### config.mk
export PLATFORM = asap7
export DESIGN_NAME = rf_wr_arbiter
export DESIGN_NICKNAME = d
export VERILOG_FILES = /design/src/rtl/rf_arb_pkg.sv /design/src/rtl/rf_wr_arbiter_rr_pick.sv /design/src/rtl/rf_wr_arbiter.sv
export SDC_FILE = /design/constraint.sdc
export NUM_CORES = 1
export LEC_CHECK = 0
export ABC_AREA = 1
export BUFFER_PORTS_ARGS = -buffer_cell BUFx2_ASAP7_75t_R
export CELL_PAD_IN_SITES_DETAIL_PLACEMENT = 1
export CELL_PAD_IN_SITES_GLOBAL_PLACEMENT = 1
export CORE_UTILIZATION = 35
export CORNER = BC
export CTS_BUF_LIST = BUFx8_ASAP7_75t_R BUFx16f_ASAP7_75t_R
export DETAILED_ROUTE_END_ITERATION = 16
export GPL_ROUTABILITY_DRIVEN = 1
export PLACE_DENSITY = 0.81
export SETUP_SLACK_MARGIN = 20.0
export SYNTH_ARGS = -nofsm -noshare
export SYNTH_HDL_FRONTEND = slang
export SYNTH_HIERARCHICAL = 1
export SYNTH_MINIMUM_KEEP_SIZE = 0
export SYNTH_SLANG_ARGS = --single-unit
### constraint.sdc
# times in ps, capacitances in fF
create_clock -name clk -period 265 [get_ports clk]
set_input_delay 39.75 -clock clk [delete_from_list [all_inputs] [get_ports clk]]
set_output_delay 39.75 -clock clk [all_outputs]
set_load 1 [all_outputs]
### src/rtl/rf_arb_pkg.sv
// rf_arb_pkg: shared widths and write-record type for the register-file write arbiter
package rf_arb_pkg;
  localparam int RF_ADDR_W  = 5;
  localparam int RF_DATA_W  = 32;
  localparam int RF_NUM_REQ = 3;
  typedef struct packed {
    logic [RF_ADDR_W-1:0] addr;
    logic [RF_DATA_W-1:0] data;
  } rf_wr_t;
endpackage

### src/rtl/rf_wr_arbiter_rr_pick.sv
// rr_pick: combinational round-robin picker, first eligible index at or after ptr
module rr_pick #(
  parameter int N  = 3,
  parameter int PW = 2
) (
  input  logic [N-1:0]  elig,
  input  logic [PW-1:0] ptr,
  output logic [N-1:0]  gnt,
  output logic [PW-1:0] idx,
  output logic          any
);
  // scan offsets from farthest to nearest so the nearest eligible index wins
  always_comb begin
    gnt = '0;
    idx = '0;
    any = 1'b0;
    for (int k = N - 1; k >= 0; k--) begin
      if (elig[(int'(ptr) + k) % N]) begin
        gnt = '0;
        gnt[(int'(ptr) + k) % N] = 1'b1;
        idx = PW'((int'(ptr) + k) % N);
        any = 1'b1;
      end
    end
  end
endmodule

### src/rtl/rf_wr_arbiter.sv
// rf_wr_arbiter: round-robin sharing of the RF write port; RFARB_X0_DROP_EN drops x0 writes
module rf_wr_arbiter
  import rf_arb_pkg::*;
#(
  parameter int NUM_REQ    = RF_NUM_REQ,
  parameter int ADDR_WIDTH = RF_ADDR_W,
  parameter int DATA_WIDTH = RF_DATA_W
) (
  input  logic                          clk,
  input  logic                          rst,
  input  logic                          hold,
  input  logic [NUM_REQ-1:0]            req_valid,
  input  logic [NUM_REQ*ADDR_WIDTH-1:0] req_addr,
  input  logic [NUM_REQ*DATA_WIDTH-1:0] req_data,
  output logic [NUM_REQ-1:0]            req_ready,
  output logic                          we,
  output logic [ADDR_WIDTH-1:0]         wa,
  output logic [DATA_WIDTH-1:0]         wd,
  output logic                          conflict
);
  localparam int PW = $clog2(NUM_REQ);
  logic [NUM_REQ-1:0] x0, elig, drop, gnt;
  logic [PW-1:0] rr_ptr, idx;
  logic any, multi;
  // requesters whose write would land in x0 and can be acknowledged without the port
  always_comb begin
    x0 = '0;
`ifdef RFARB_X0_DROP_EN
    for (int i = 0; i < NUM_REQ; i++) x0[i] = req_addr[i*ADDR_WIDTH +: ADDR_WIDTH] == '0;
`endif
  end
  assign elig      = (rst || hold) ? '0 : req_valid & ~x0;
  assign drop      = (rst || hold) ? '0 : req_valid & x0;
  assign multi     = |(elig & (elig - 1'b1));
  assign req_ready = gnt | drop;
  rr_pick #(.N(NUM_REQ), .PW(PW)) u_pick (
    .elig (elig),
    .ptr  (rr_ptr),
    .gnt  (gnt),
    .idx  (idx),
    .any  (any)
  );
  // register the winning write and advance the pointer past the winner
  always_ff @(posedge clk) begin
    if (rst) begin
      rr_ptr   <= '0;
      we       <= 1'b0;
      wa       <= '0;
      wd       <= '0;
      conflict <= 1'b0;
    end else begin
      we       <= any;
      conflict <= multi;
      if (any) begin
        rr_ptr <= (idx == PW'(NUM_REQ - 1)) ? '0 : idx + 1'b1;
        wa     <= req_addr[idx*ADDR_WIDTH +: ADDR_WIDTH];
        wd     <= req_data[idx*DATA_WIDTH +: DATA_WIDTH];
      end
    end
  end
endmodule

==> Word-level counts from Yosys, hierarchy flattened <==
Cells that the tools add are included.
W data, S select, Z words.
{ "totals": {"ff_bits": 41, "in_bits": 117, "out_inout_bits": 42, "word_cells": 54} }
{ "classes": {"n_addsub": 4, "n_mul": 1, "div": 3, "order_cmp": 6, "n_eq_ne": 1, "shifts": 2, "n_mux": 26, "bitwise_logic": 1, "n_reduce_logical": 5} }
{ "op_table": {"columns": ["op", "n"], "rows": [
  ["$ge A32 B1 Y1 const B", 3],
  ["$lt A32 B4 Y1 const B", 3],
  ["$shiftx A96 B8 Y32", 1],
  ["$mod A32 B3 Y32 const B", 2],
  ["$mod A3 B3 Y32 const B", 1],
  ["$shiftx A15 B6 Y5", 1],
  ["$mux W1", 12],
  ["$mux W3", 4],
  ["$mux W2", 4],
  ["$bmux W1 S2", 3],
  ["$demux W1 S2", 3],
  ["$mul A2 B3 Y5 const B", 1],
  ["$add A2 B1 Y3 const B", 1],
  ["$add A2 B2 Y3 const B", 1],
  ["$and A3 B3 Y3", 1],
  ["$logic_and A1 B1 Y1", 3],
  ["$reduce_or A3 Y1", 1],
  ["$sub A3 B1 Y3 const B", 1],
  ["$add A2 B1 Y2 const B", 1],
  ["$eq A2 B2 Y1 const B", 1],
  ["$logic_or A1 B1 Y1", 1]
]} }

==> Longest topological paths before layout <==
Gate-level depths: netlist of the first run.
{ "logic_depth": {"word_depth": 10, "ltp_mapped": 16, "mapped_depth_nobuf": 12} }

==> Modules after synthesis <==
The synthesis of the first run kept the hierarchy.
{ "by_module_without_submodules": {"columns": ["mod", "n_inst", "cells_each", "area_per_inst_um2"], "rows": [
  ["rf_wr_arbiter", 1, 339, 38.535],
  ["rr_pick", 1, 32, 2.974]
]} }

==> Worst setup path after synthesis of the first run <==
No wires, ideal clock.
{ "synth_timing": {"kind": "input -> register", "start": "input port rst", "end": "register wa[1]", "setup_ps": 15.2, "t_arrival_ps": 233.1, "required_time_ps": 249.8, "slack_ps": 16.7, "path_stages": 13, "n_path_buf": 3, "path_cell_list": "INVx1 > AND3x1 > INVx1 > NOR2x1 > NOR2x1 > AOI21x1 > OAI21x1 > BUFx2 > BUFx4f > NOR2x2 > BUFx4f > AOI22x1 > AOI21x1"} }
{ "synth_via": {"elab_chain_cells": 10} }
{ "synth_lines": {"columns": ["item", "line_no", "source"], "rows": [
  ["start: declaration", "rf_wr_arbiter.sv:10", "input logic rst,"],
  ["$logic_or A1 B1 Y1 (*)", null, null],
  ["$mux W3 (*)", "rf_wr_arbiter.sv:32", "assign elig = (rst || hold) ? '0 : req_valid & ~x0;"],
  ["net elig[0]", "rf_wr_arbiter.sv:22", "logic [NUM_REQ-1:0] x0, elig, drop, gnt;"],
  ["$bmux W1 S2", "rf_wr_arbiter_rr_pick.sv:18", "if (elig[(int'(ptr) + k) % N]) begin"],
  ["$mux W1 (implied by the code) (2 in series)", "rf_wr_arbiter_rr_pick.sv:18", null],
  ["$mux W2 (2 in series)", "rf_wr_arbiter_rr_pick.sv:18", null],
  ["$mux W2 (*)", "rf_wr_arbiter_rr_pick.sv:18", null],
  ["net idx[0]", "rf_wr_arbiter.sv:23", "logic [PW-1:0] rr_ptr, idx;"],
  ["$mul A2 B3 Y5 (*)", "rf_wr_arbiter.sv:56", "wa <= req_addr[idx*ADDR_WIDTH +: ADDR_WIDTH];"],
  ["$shiftx A15 B6 Y5 (*)", "rf_wr_arbiter.sv:56", null],
  ["end signal: assignment", "rf_wr_arbiter.sv:56", null],
  ["end: declaration", "rf_wr_arbiter.sv:17", "output logic [ADDR_WIDTH-1:0] wa,"]
]} }
Mark *: on every way through the listed nets, which the timed path passes. The rest lies on a longest branch. The select of a mux whose other input is x is not followed.
A chain may end at the register's enable or synchronous reset.

==> Final worst setup path of the first run <==
{ "layout_timing": {"start": "register rr_ptr[0]", "end": "output port req_ready[1]"} }
{ "layout_via": {"elab_chain_cells": 9} }
{ "layout_lines": {"columns": ["item", "line_no", "source"], "rows": [
  ["start: declaration", "rf_wr_arbiter.sv:23", null],
  ["start signal: assignment", "rf_wr_arbiter.sv:55", "rr_ptr <= (idx == PW'(NUM_REQ - 1)) ? '0 : idx + 1'b1;"],
  ["$add A2 B2 Y3", "rf_wr_arbiter_rr_pick.sv:18, rf_wr_arbiter_rr_pick.sv:20", null],
  ["$mod A32 B3 Y32", "rf_wr_arbiter_rr_pick.sv:18, rf_wr_arbiter_rr_pick.sv:20", null],
  ["$ge A32 B1 Y1 (implied by the code) or $lt A32 B4 Y1 (tied branches)", "rf_wr_arbiter_rr_pick.sv:20", "gnt[(int'(ptr) + k) % N] = 1'b1;"],
  ["$logic_and A1 B1 Y1 (implied by the code)", "rf_wr_arbiter_rr_pick.sv:20", null],
  ["$mux W1 (implied by the code)", "rf_wr_arbiter_rr_pick.sv:20", null],
  ["$demux W1 S2", "rf_wr_arbiter_rr_pick.sv:20", null],
  ["$mux W3 (2 in series)", "rf_wr_arbiter_rr_pick.sv:18", null],
  ["$mux W3 (*)", "rf_wr_arbiter_rr_pick.sv:18", null],
  ["end: declaration", "rf_wr_arbiter.sv:15", "output logic [NUM_REQ-1:0] req_ready,"]
]} }
Every way passes the cells marked *; elsewhere a longest branch is shown, timed or not. The select of a mux whose other input is x is not followed.

==> out/qor.csv, run 1 <==
metric,value,unit
Worst VDD drop,0.00566,V
Placement Rows,40,
"Async S/R FF share, synth",0,
final setup fails,0,
Worst path max stage delay,41,ps
most common cell in the synthesized netlist,INVx1,
vias in the first global route,3768,
fin cells,608,
post-route antenna net violation count,0,
leakage,30.5,nW
largest family of logic cells by synthesized area,compound AO/OA/AOI/OAI gates,
Yosys top cell by area,DFFHQNx1,
Remaining DRCs,0,
Yosys cell types,26,
Worst Skew,2.26,ps
M4 wire len,162,um
syn nets,488,
crit start category,flop,
Layout Utilization,0.474,
CTS max path bufs,2,
share of cells above drive strength 1,0.430,
placed cell count,594,
port bufs,158,
WL M3,496,um
cells along the critical path,"INVx2, INVx3, NOR2x1, NAND2x1, NAND3x1, OAI21x1, BUFx3, BUFx2",
Num CTS Buffers,5,
CTS tree,done,
WL per Instance,1.93,um
critical path buffer and inverter count,4,
total global-route track usage,0.0867,
Sw Share,0.327,
Die Span Y,12.9,um
Root Buffer,BUFx8,
Combinational Power Share,0.364,
Critical Path Stages,8,
ranking of synthesized cells by area,"DFFHQNx1, AOI21x1, INVx1",
Die ar.,166,sq um
die width,12.9,um
RSZ-0062 raised after global routing,no,
I/O pin count,159,
"reg-to-reg slack, setup",34,ps
compound-gate portion of the synthesized area,0.400,
Flop pwr share,0.393,
Hold Path Class,primary input to flop,
crit end category,primary output,
Worst Max-Slew Pin Slew,107,ps
final-report max-slew violation count,0,
critical path endpoint,req_ready[1],
Layout Nets,644,
final wirelength,1180,um
placement-stage cell area,53.9,sq um
Final HPWL DP,931,um
Worst Path Required,225,ps
total negative slack,0,ps
R2R Path Start,rr_ptr[0],
final hold slack,15.5,ps
Final Cycle Share,0.899,
xor/xnor share of the synthesized area,0.00386,
mapped cell area,41.5,sq um
P_int,478,uW
max frequency,4200,MHz
Inserted Diodes,0,
Yosys top cell area share,0.288,
Core Area,117,sq um
crit path DAT,199,ps
CTS sink cnt,41,
crit-path leading delay family,buffers and inverters,
outcome,completed,
# H-tree levels,2,
synth cell count leaders,"INVx1, DFFHQNx1, AOI21x1, NOR2x1",
post-synthesis instance total,371,
critical path type,flop to primary output,
slack of the critical path,26.7,ps
Total Power,711,uW
DRT Pass-1 Iters,3,
Final Cell Area,55.6,sq um
first-pass GRT wire length,1840,um
crit path max fanout,5,
simple-gate share of the synthesized area,0.136,
Critical-path top delay cell,DFFHQNx1,
Layout area overhead,33.9,%
GPL Wtd Cong,0.544,
CTS clock-pin slew for the worst setup and hold paths,13,ps
top_reg_cell synth,DFFHQNx1,
Yosys warning total,33,
max-cap viol count,0,
number of synthesized register bits,41,
WL M2,461,um
Congestion Overflow GR,0,
synthesized-area fraction occupied by adder cells,0.00316,
1st-iter DRT viols,31,
Register-to-Register Path Depth,12,
"Avg Cell Area, Syn",0.112,sq um
via/cell ratio,6.00,
Tmin final,238,ps
Pwr per Cell Area,12800,mW/mm^2
Worst Setup SP,rr_ptr[0],
largest net degree at the start of global routing,40,
vias post-DR,3650,
Worst-Skew Late Latency,37,ps
FF-to-FF End,wa[2],
P_sw,232,uW
sequential area share after synthesis,0.288,
Rel. slew slack,0.665,
pre-CTS setup slack,2.87,ps
Starting Density,0.354,
"Hold Violations, Final",0,
clock share of power,0.243,
## metal layers
metal | track usage | up-vias | part of all wire
M2 | 0.197 | 1875 | 0.39
M6 | 0 | 0 | 0
M5 | 0.0239 | 0 | 0.046
M1 | - | 1482 | -
M4 | 0.0443 | 65 | 0.14
M3 | 0.161 | 228 | 0.42
M7 | 0 | - | 0
## layout make-up
cell class | count | area (sq um)
fill | 885 | 61.6
clock inverter | 3 | 0.160
timing repair buffer | 175 | 13.2
sequential | 41 | 12.0
tap | 80 | 2.33
multi-input combinational | 205 | 22.6
inverter | 99 | 4.43
clock buffer | 5 | 0.875
## state kept, by name, summed over array words and instances, names as in the netlist
signal / count
wd: 32
wa: 5
rr_ptr: 2
conflict: 1
we: 1
## cell usage in the layout (no fill, tap or decap), types with 5 or more instances in the layout
cell type	count
NOR2x2	5
AOI22x1	27
BUFx2	158
AO21x1	28
OAI21x1	24
OA21x2	28
BUFx8	5
INVx1	96
BUFx3	13
AOI21x1	39
DFFHQNx1	41
NOR2x1	37
## tightest hold or removal path, cell delays in order
cell and delay, ps:
BUFx2 11, AOI22x1 7, AOI21x1 7
## worst min-delay path by stage
stage	from	end	slack, ps	cells after the start
6_report	req_data[67]	wd[3]	15	3
5_1_grt	req_data[84]	wd[20]	15	3
4_1_cts	req_data[68]	wd[4]	15	3
3_5_place_dp	wd[15]	wd[15]	46	2
3_3_place_gp	wd[6]	wd[6]	45	2
2_1_floorplan	req_addr[14]	wa[4]	42	2
## power by group through the flow
stage | registers [mW] | logic (mW) | clock network [mW]
after detailed placement | 0.286 | 0.256 | 0
final | 0.279 | 0.259 | 0.173
after CTS | 0.279 | 0.258 | 0.176
after global routing | 0.280 | 0.273 | 0.183
after global placement | 0.286 | 0.253 | 0
after floorplan | 0.284 | 0.177 | 0
## kinds of logic after synthesis
group	after synthesis
xor gates and xnor gates	1
DFF	41
AOI/OAI and AO/OA	146
buffers and inverters	125
adders and majority gates	1
and+or+nand+nor	57
## repair_timing
action,in CTS,in global routing
setup buffers,2,4
resized for setup,0,2
setup endpoints to repair,2,11
pin swaps,2,2
hold buffers,0,0
Power figures use the tool's default switching activity.
==> run 2, diff against run 1 <==
clock period = 270 ps   (was 265 ps; I/O delays follow)
==> run 2 against run 1 <==
Non-clock buffer count is 2 lower. Die area stayed put. Sequential share of layout area is 0.13 points lower. First-iteration DRC count is 6.5% higher. Routed wire length is 3.0% lower. Core utilization is 0.29 points higher. Cell count is 0.33% lower. Total power is 5.4% higher. Global-route usage is 0.30 points lower. Combinational power is 3% lower. Count of clock-buffer cells in the layout is 2 higher. Via count hardly changed.
==> out/qor.csv, run 2 (synthesis gave the netlist of run 1 again) <==
metric,value,unit
outcome,completed,
crit start category,flop,
Die Span Y,12.9,um
die width,12.9,um
Largest register FFs,32,
Rel. slew slack,0.662,
Num CTS Buffers,5,
crit path max fanout,27,
vias in the first global route,3781,
CTS max path bufs,2,
R2R Path Start,rr_ptr[0],
RSZ-0062 raised after global routing,no,
WL per Instance,1.88,um
leakage,30.9,nW
Worst VDD drop,0.00467,V
Remaining DRCs,0,
most frequent cells in the layout,"BUFx2, INVx1, DFFHQNx1, AOI21x1, NOR2x1",
Congestion Overflow GR,0,
fin cells,606,
DRT Pass-1 Iters,3,
GPL Wtd Cong,0.511,
Placement Rows,40,
Hold Path Class,primary input to flop,
crit end category,flop,
vias post-DR,3649,
Worst Setup SP,rr_ptr[0],
"Hold Violations, Final",0,
total global-route track usage,0.0837,
Final Cycle Share,0.904,
Layout area overhead,34.7,%
I/O pin count,159,
Tmin final,244,ps
Final HPWL DP,918,um
Worst-Skew Late Latency,37,ps
biggest regs,"wd x32, wa x5, rr_ptr x2",
1st-iter DRT viols,33,
Multi-input gate area,22.5,sq um
Layout fillers,892,
# H-tree levels,2,
Core Area,117,sq um
port bufs,158,
Worst Skew,1.78,ps
share of cells above drive strength 1,0.426,
final-report max-slew violation count,0,
max frequency,4100,MHz
Layout Nets,642,
CTS clock-pin slew for the worst setup and hold paths,14,ps
Inserted Diodes,0,
Die ar.,166,sq um
Worst Path Required,306,ps
post-route antenna net violation count,0,
Layout Utilization,0.477,
Biggest register,wd,
CTS tree,done,
first-pass GRT wire length,1810,um
largest net degree at the start of global routing,40,
crit path DAT,280,ps
Reg area,12.0,sq um
max-cap viol count,0,
total negative slack,0,ps
critical path type,flop to flop,
Worst Max-Slew Pin Slew,108,ps
via/cell ratio,6.02,
Pwr per Cell Area,13400,mW/mm^2
Root Buffer,BUFx8,
Starting Density,0.354,
"commonest non-fill, non-tap cell in the layout",BUFx2,
hold-fix buffers at CTS,0,
CTS sink cnt,41,
final wirelength,1140,um
hold path start,req_data[76],
placed cell count,594,
final setup fails,0,
[run 2: changes by cell type in the layout (fill, tap and decap cells not counted), sizes merged]
cell / delta
INV: -2
[run 2: through the flow]
| stage | power (mW) | instance area [sq um] | hold WS, ps | setup slack (ps) |
|---|---|---|---|---|
| finish | 0.749 | 55.9 | 15.8 | 25.9 |
| detailed placement | 0.531 | 53.9 | 45.5 | 4.90 |
| global placement | 0.528 | 53.9 | 44.9 | 11.3 |
| CTS | 0.754 | 55.9 | 15.1 | 33.9 |
| global route | 0.773 | 55.9 | 14.4 | 22.0 |
| floorplan | 0.452 | 41.5 | 42.6 | 20.9 |
[run 2: final cells by class]
type,count,share of cell area
clock inverters,1,0.00130
multi-input cells,205,0.403
well taps,80,0.0417
clock buffers,7,0.0245
inverters,99,0.0793
flip-flops and latches,41,0.214
repair buffers,173,0.237
[run 2: worst paths after layout]
| check | cells past startpoint | slack, ps | endpoint |
|---|---|---|---|
| setup reg to reg | 12 | 26 | wd[10] |
| hold / removal | 3 | 16 | wd[12] |
| hold reg to reg | 2 | 46 | wd[14] |
| setup / recovery | 12 | 26 | wd[10] |
[run 2: per-layer routing]
layer,part of all wire,routed length [um],global-route usage,up-vias
M5,0.049,56,0.0234,0
M7,0,0,0,-
M2,0.38,436,0.186,1847
M6,0,0,0,0
M1,-,-,-,1478
M4,0.14,159,0.0428,71
M3,0.43,487,0.159,253
[run 2: what timing repair did]
action | in CTS | in global routing
setup endpoints to repair | 5 | 8
resized for setup | 1 | 1
pin swaps | 2 | 1
setup buffers | 4 | 0
[run 2: critical path, stage by stage (launching register included)]
cell	delay, ps
DFFHQNx1	42
INVx2	18
INVx3	8
NAND2x1	16
NOR2x1	15
NOR2x1	11
AOI21x1	9
OAI21x1	16
BUFx3	21
NOR2x2	10
BUFx6f	19
AOI22x1	25
AOI21x1	9
[run 2: where the power goes]
| group | leakage (nW) | internal [mW] | switching, mW |
|---|---|---|---|
| Combinational | 23.0 | 0.120 | 0.131 |
| Sequential | 6.63 | 0.260 | 0.0132 |
| Clock | 1.29 | 0.136 | 0.0878 |
| Total | 30.9 | 0.517 | 0.232 |
==> run 3, diff against run 2 <==
clock period = 260 ps   (was 270 ps; I/O delays follow)
==> run 3 against run 2 <==
Total power shrank 1.6%. Clock skew rose by 0.054 ps. Cell area rose by 1.7%. Setup slack better by 1.2 ps. Worst hold slack lost 1.3 ps. Register-to-register slack better by 3 ps. Sequential share of layout area decreased by 0.35 points. Via count down 0.52%. First-iteration DRC count grew 55%. Cell count up 2.0%. Combinational power is 8% higher.
==> out/qor.csv, run 3 (synthesis gave the netlist of run 1 again) <==
metric,value,unit
outcome,completed,
first-pass GRT wire length,1800,um
Final HPWL DP,949,um
leakage,31.9,nW
final-report max-slew violation count,0,
Layout Nets,654,
Layout area overhead,37.0,%
Remaining DRCs,0,
I/O pin count,159,
biggest regs,"wd x32, wa x5, rr_ptr x2",
"commonest non-fill, non-tap cell in the layout",BUFx2,
CTS sink cnt,41,
GPL Wtd Cong,0.537,
placed cell count,602,
DRT Pass-1 Iters,2,
Inserted Diodes,0,
Core Area,117,sq um
Biggest register,wd,
Worst-Skew Late Latency,37,ps
"reg-to-reg slack, setup",29,ps
max-cap viol count,0,
Sw Share,0.327,
Register-to-Register Path Depth,12,
hold depth,3,
Layout fillers,896,
max frequency,4290,MHz
Largest register FFs,32,
final wirelength,1160,um
critical path type,flop to primary output,
Pwr per Cell Area,13000,mW/mm^2
Worst Path Required,221,ps
Total Power,737,uW
clock share of power,0.246,
final hold slack,14.5,ps
total negative slack,0,ps
Die ar.,166,sq um
Combinational Power Share,0.367,
via/cell ratio,5.87,
1st-iter DRT viols,51,
P_int,495,uW
Worst Skew,1.83,ps
# H-tree levels,2,
crit path max fanout,4,
Final Cycle Share,0.896,
total global-route track usage,0.0848,
CTS clock-pin slew for the worst setup and hold paths,13,ps
largest net degree at the start of global routing,40,
Worst Max-Slew Pin Slew,107,ps
share of cells above drive strength 1,0.444,
WL per Instance,1.88,um
most frequent cells in the layout,"BUFx2, INVx1, DFFHQNx1, AOI21x1, NOR2x1",
Num CTS Buffers,5,
vias in the first global route,3751,
Hold Path Class,primary input to flop,
Rel. slew slack,0.666,
die width,12.9,um
Die Span Y,12.9,um
Tmin final,233,ps
Placement Rows,40,
port bufs,158,
P_sw,241,uW
Flop pwr share,0.386,
final setup fails,0,
Congestion Overflow GR,0,
crit start category,flop,
crit end category,primary output,
Final Cell Area,56.8,sq um
vias post-DR,3630,
Starting Density,0.354,
CTS tree,done,
fin cells,618,
Root Buffer,BUFx8,
"Hold Violations, Final",0,
CTS max path bufs,2,
Multi-input gate area,22.8,sq um
RSZ-0062 raised after global routing,no,
Worst VDD drop,0.00591,V
Reg area,12.0,sq um
post-route antenna net violation count,0,
crit path DAT,194,ps
hold-fix buffers at CTS,0,
placement-stage cell area,55.0,sq um
## run 3: changes by cell type in the layout (fill, tap and decap cells not counted), sizes merged
cell / previous run / this run
BUF: 180 / 190
INV: 100 / 102
## run 3: final cells by class
type | instances | area share
multi-input cells | 205 | 0.400
clock inverters | 3 | 0.00359
repair buffers | 185 | 0.251
clock buffers | 5 | 0.0154
well taps | 80 | 0.0410
inverters | 99 | 0.0780
flip-flops and latches | 41 | 0.210
## run 3: power by group through the flow
stage / registers, mW / logic, mW / clock network [mW]
3_3_place_gp: 0.291 / 0.265 / 0
4_1_cts: 0.285 / 0.270 / 0.185
6_report: 0.285 / 0.271 / 0.182
5_1_grt: 0.286 / 0.285 / 0.192
3_5_place_dp: 0.292 / 0.268 / 0
2_1_floorplan: 0.290 / 0.182 / 0
## run 3: path summary, 6_finish.rpt
check	from	end
worst max register to register	rr_ptr[0]	wd[30]
worst min register to register	wd[28]	wd[28]
worst min-delay path	req_data[64]	wd[0]
worst max-delay path	rr_ptr[0]	req_ready[2]
## run 3: layer usage
metal  routed length (um)  vias to the layer above  track usage
M7                      0                        -            0
M5                     62                        2       0.0283
M1                      -                     1502            -
M6                      0                        0            0
M3                    495                      216        0.161
M4                    145                       68       0.0397
M2                    460                     1842        0.186
## run 3: what timing repair did
| action | 4_1_cts | 5_1_grt |
|---|---|---|
| pin swaps | 1 | 1 |
| setup buffers | 2 | 6 |
| cloned | 0 | 0 |
| endpoints found under the setup margin | 12 | 20 |
| resized for setup | 1 | 0 |
| hold endpoints to repair | 0 | 0 |
## run 3: through the flow
step                 util  setup WS (ps)
floorplan               -           20.9
global placement    0.469           1.94
detailed placement  0.469          -4.09
CTS                 0.480           20.0
global route        0.485           19.5
finish              0.485           27.1
## run 3: worst max-delay path: stages (launching register included)
cell      delay, ps
DFFHQNx1         43
INVx2            15
BUFx3            16
NOR2x1           11
OAI21x1          20
AND4x2           34
BUFx2            17
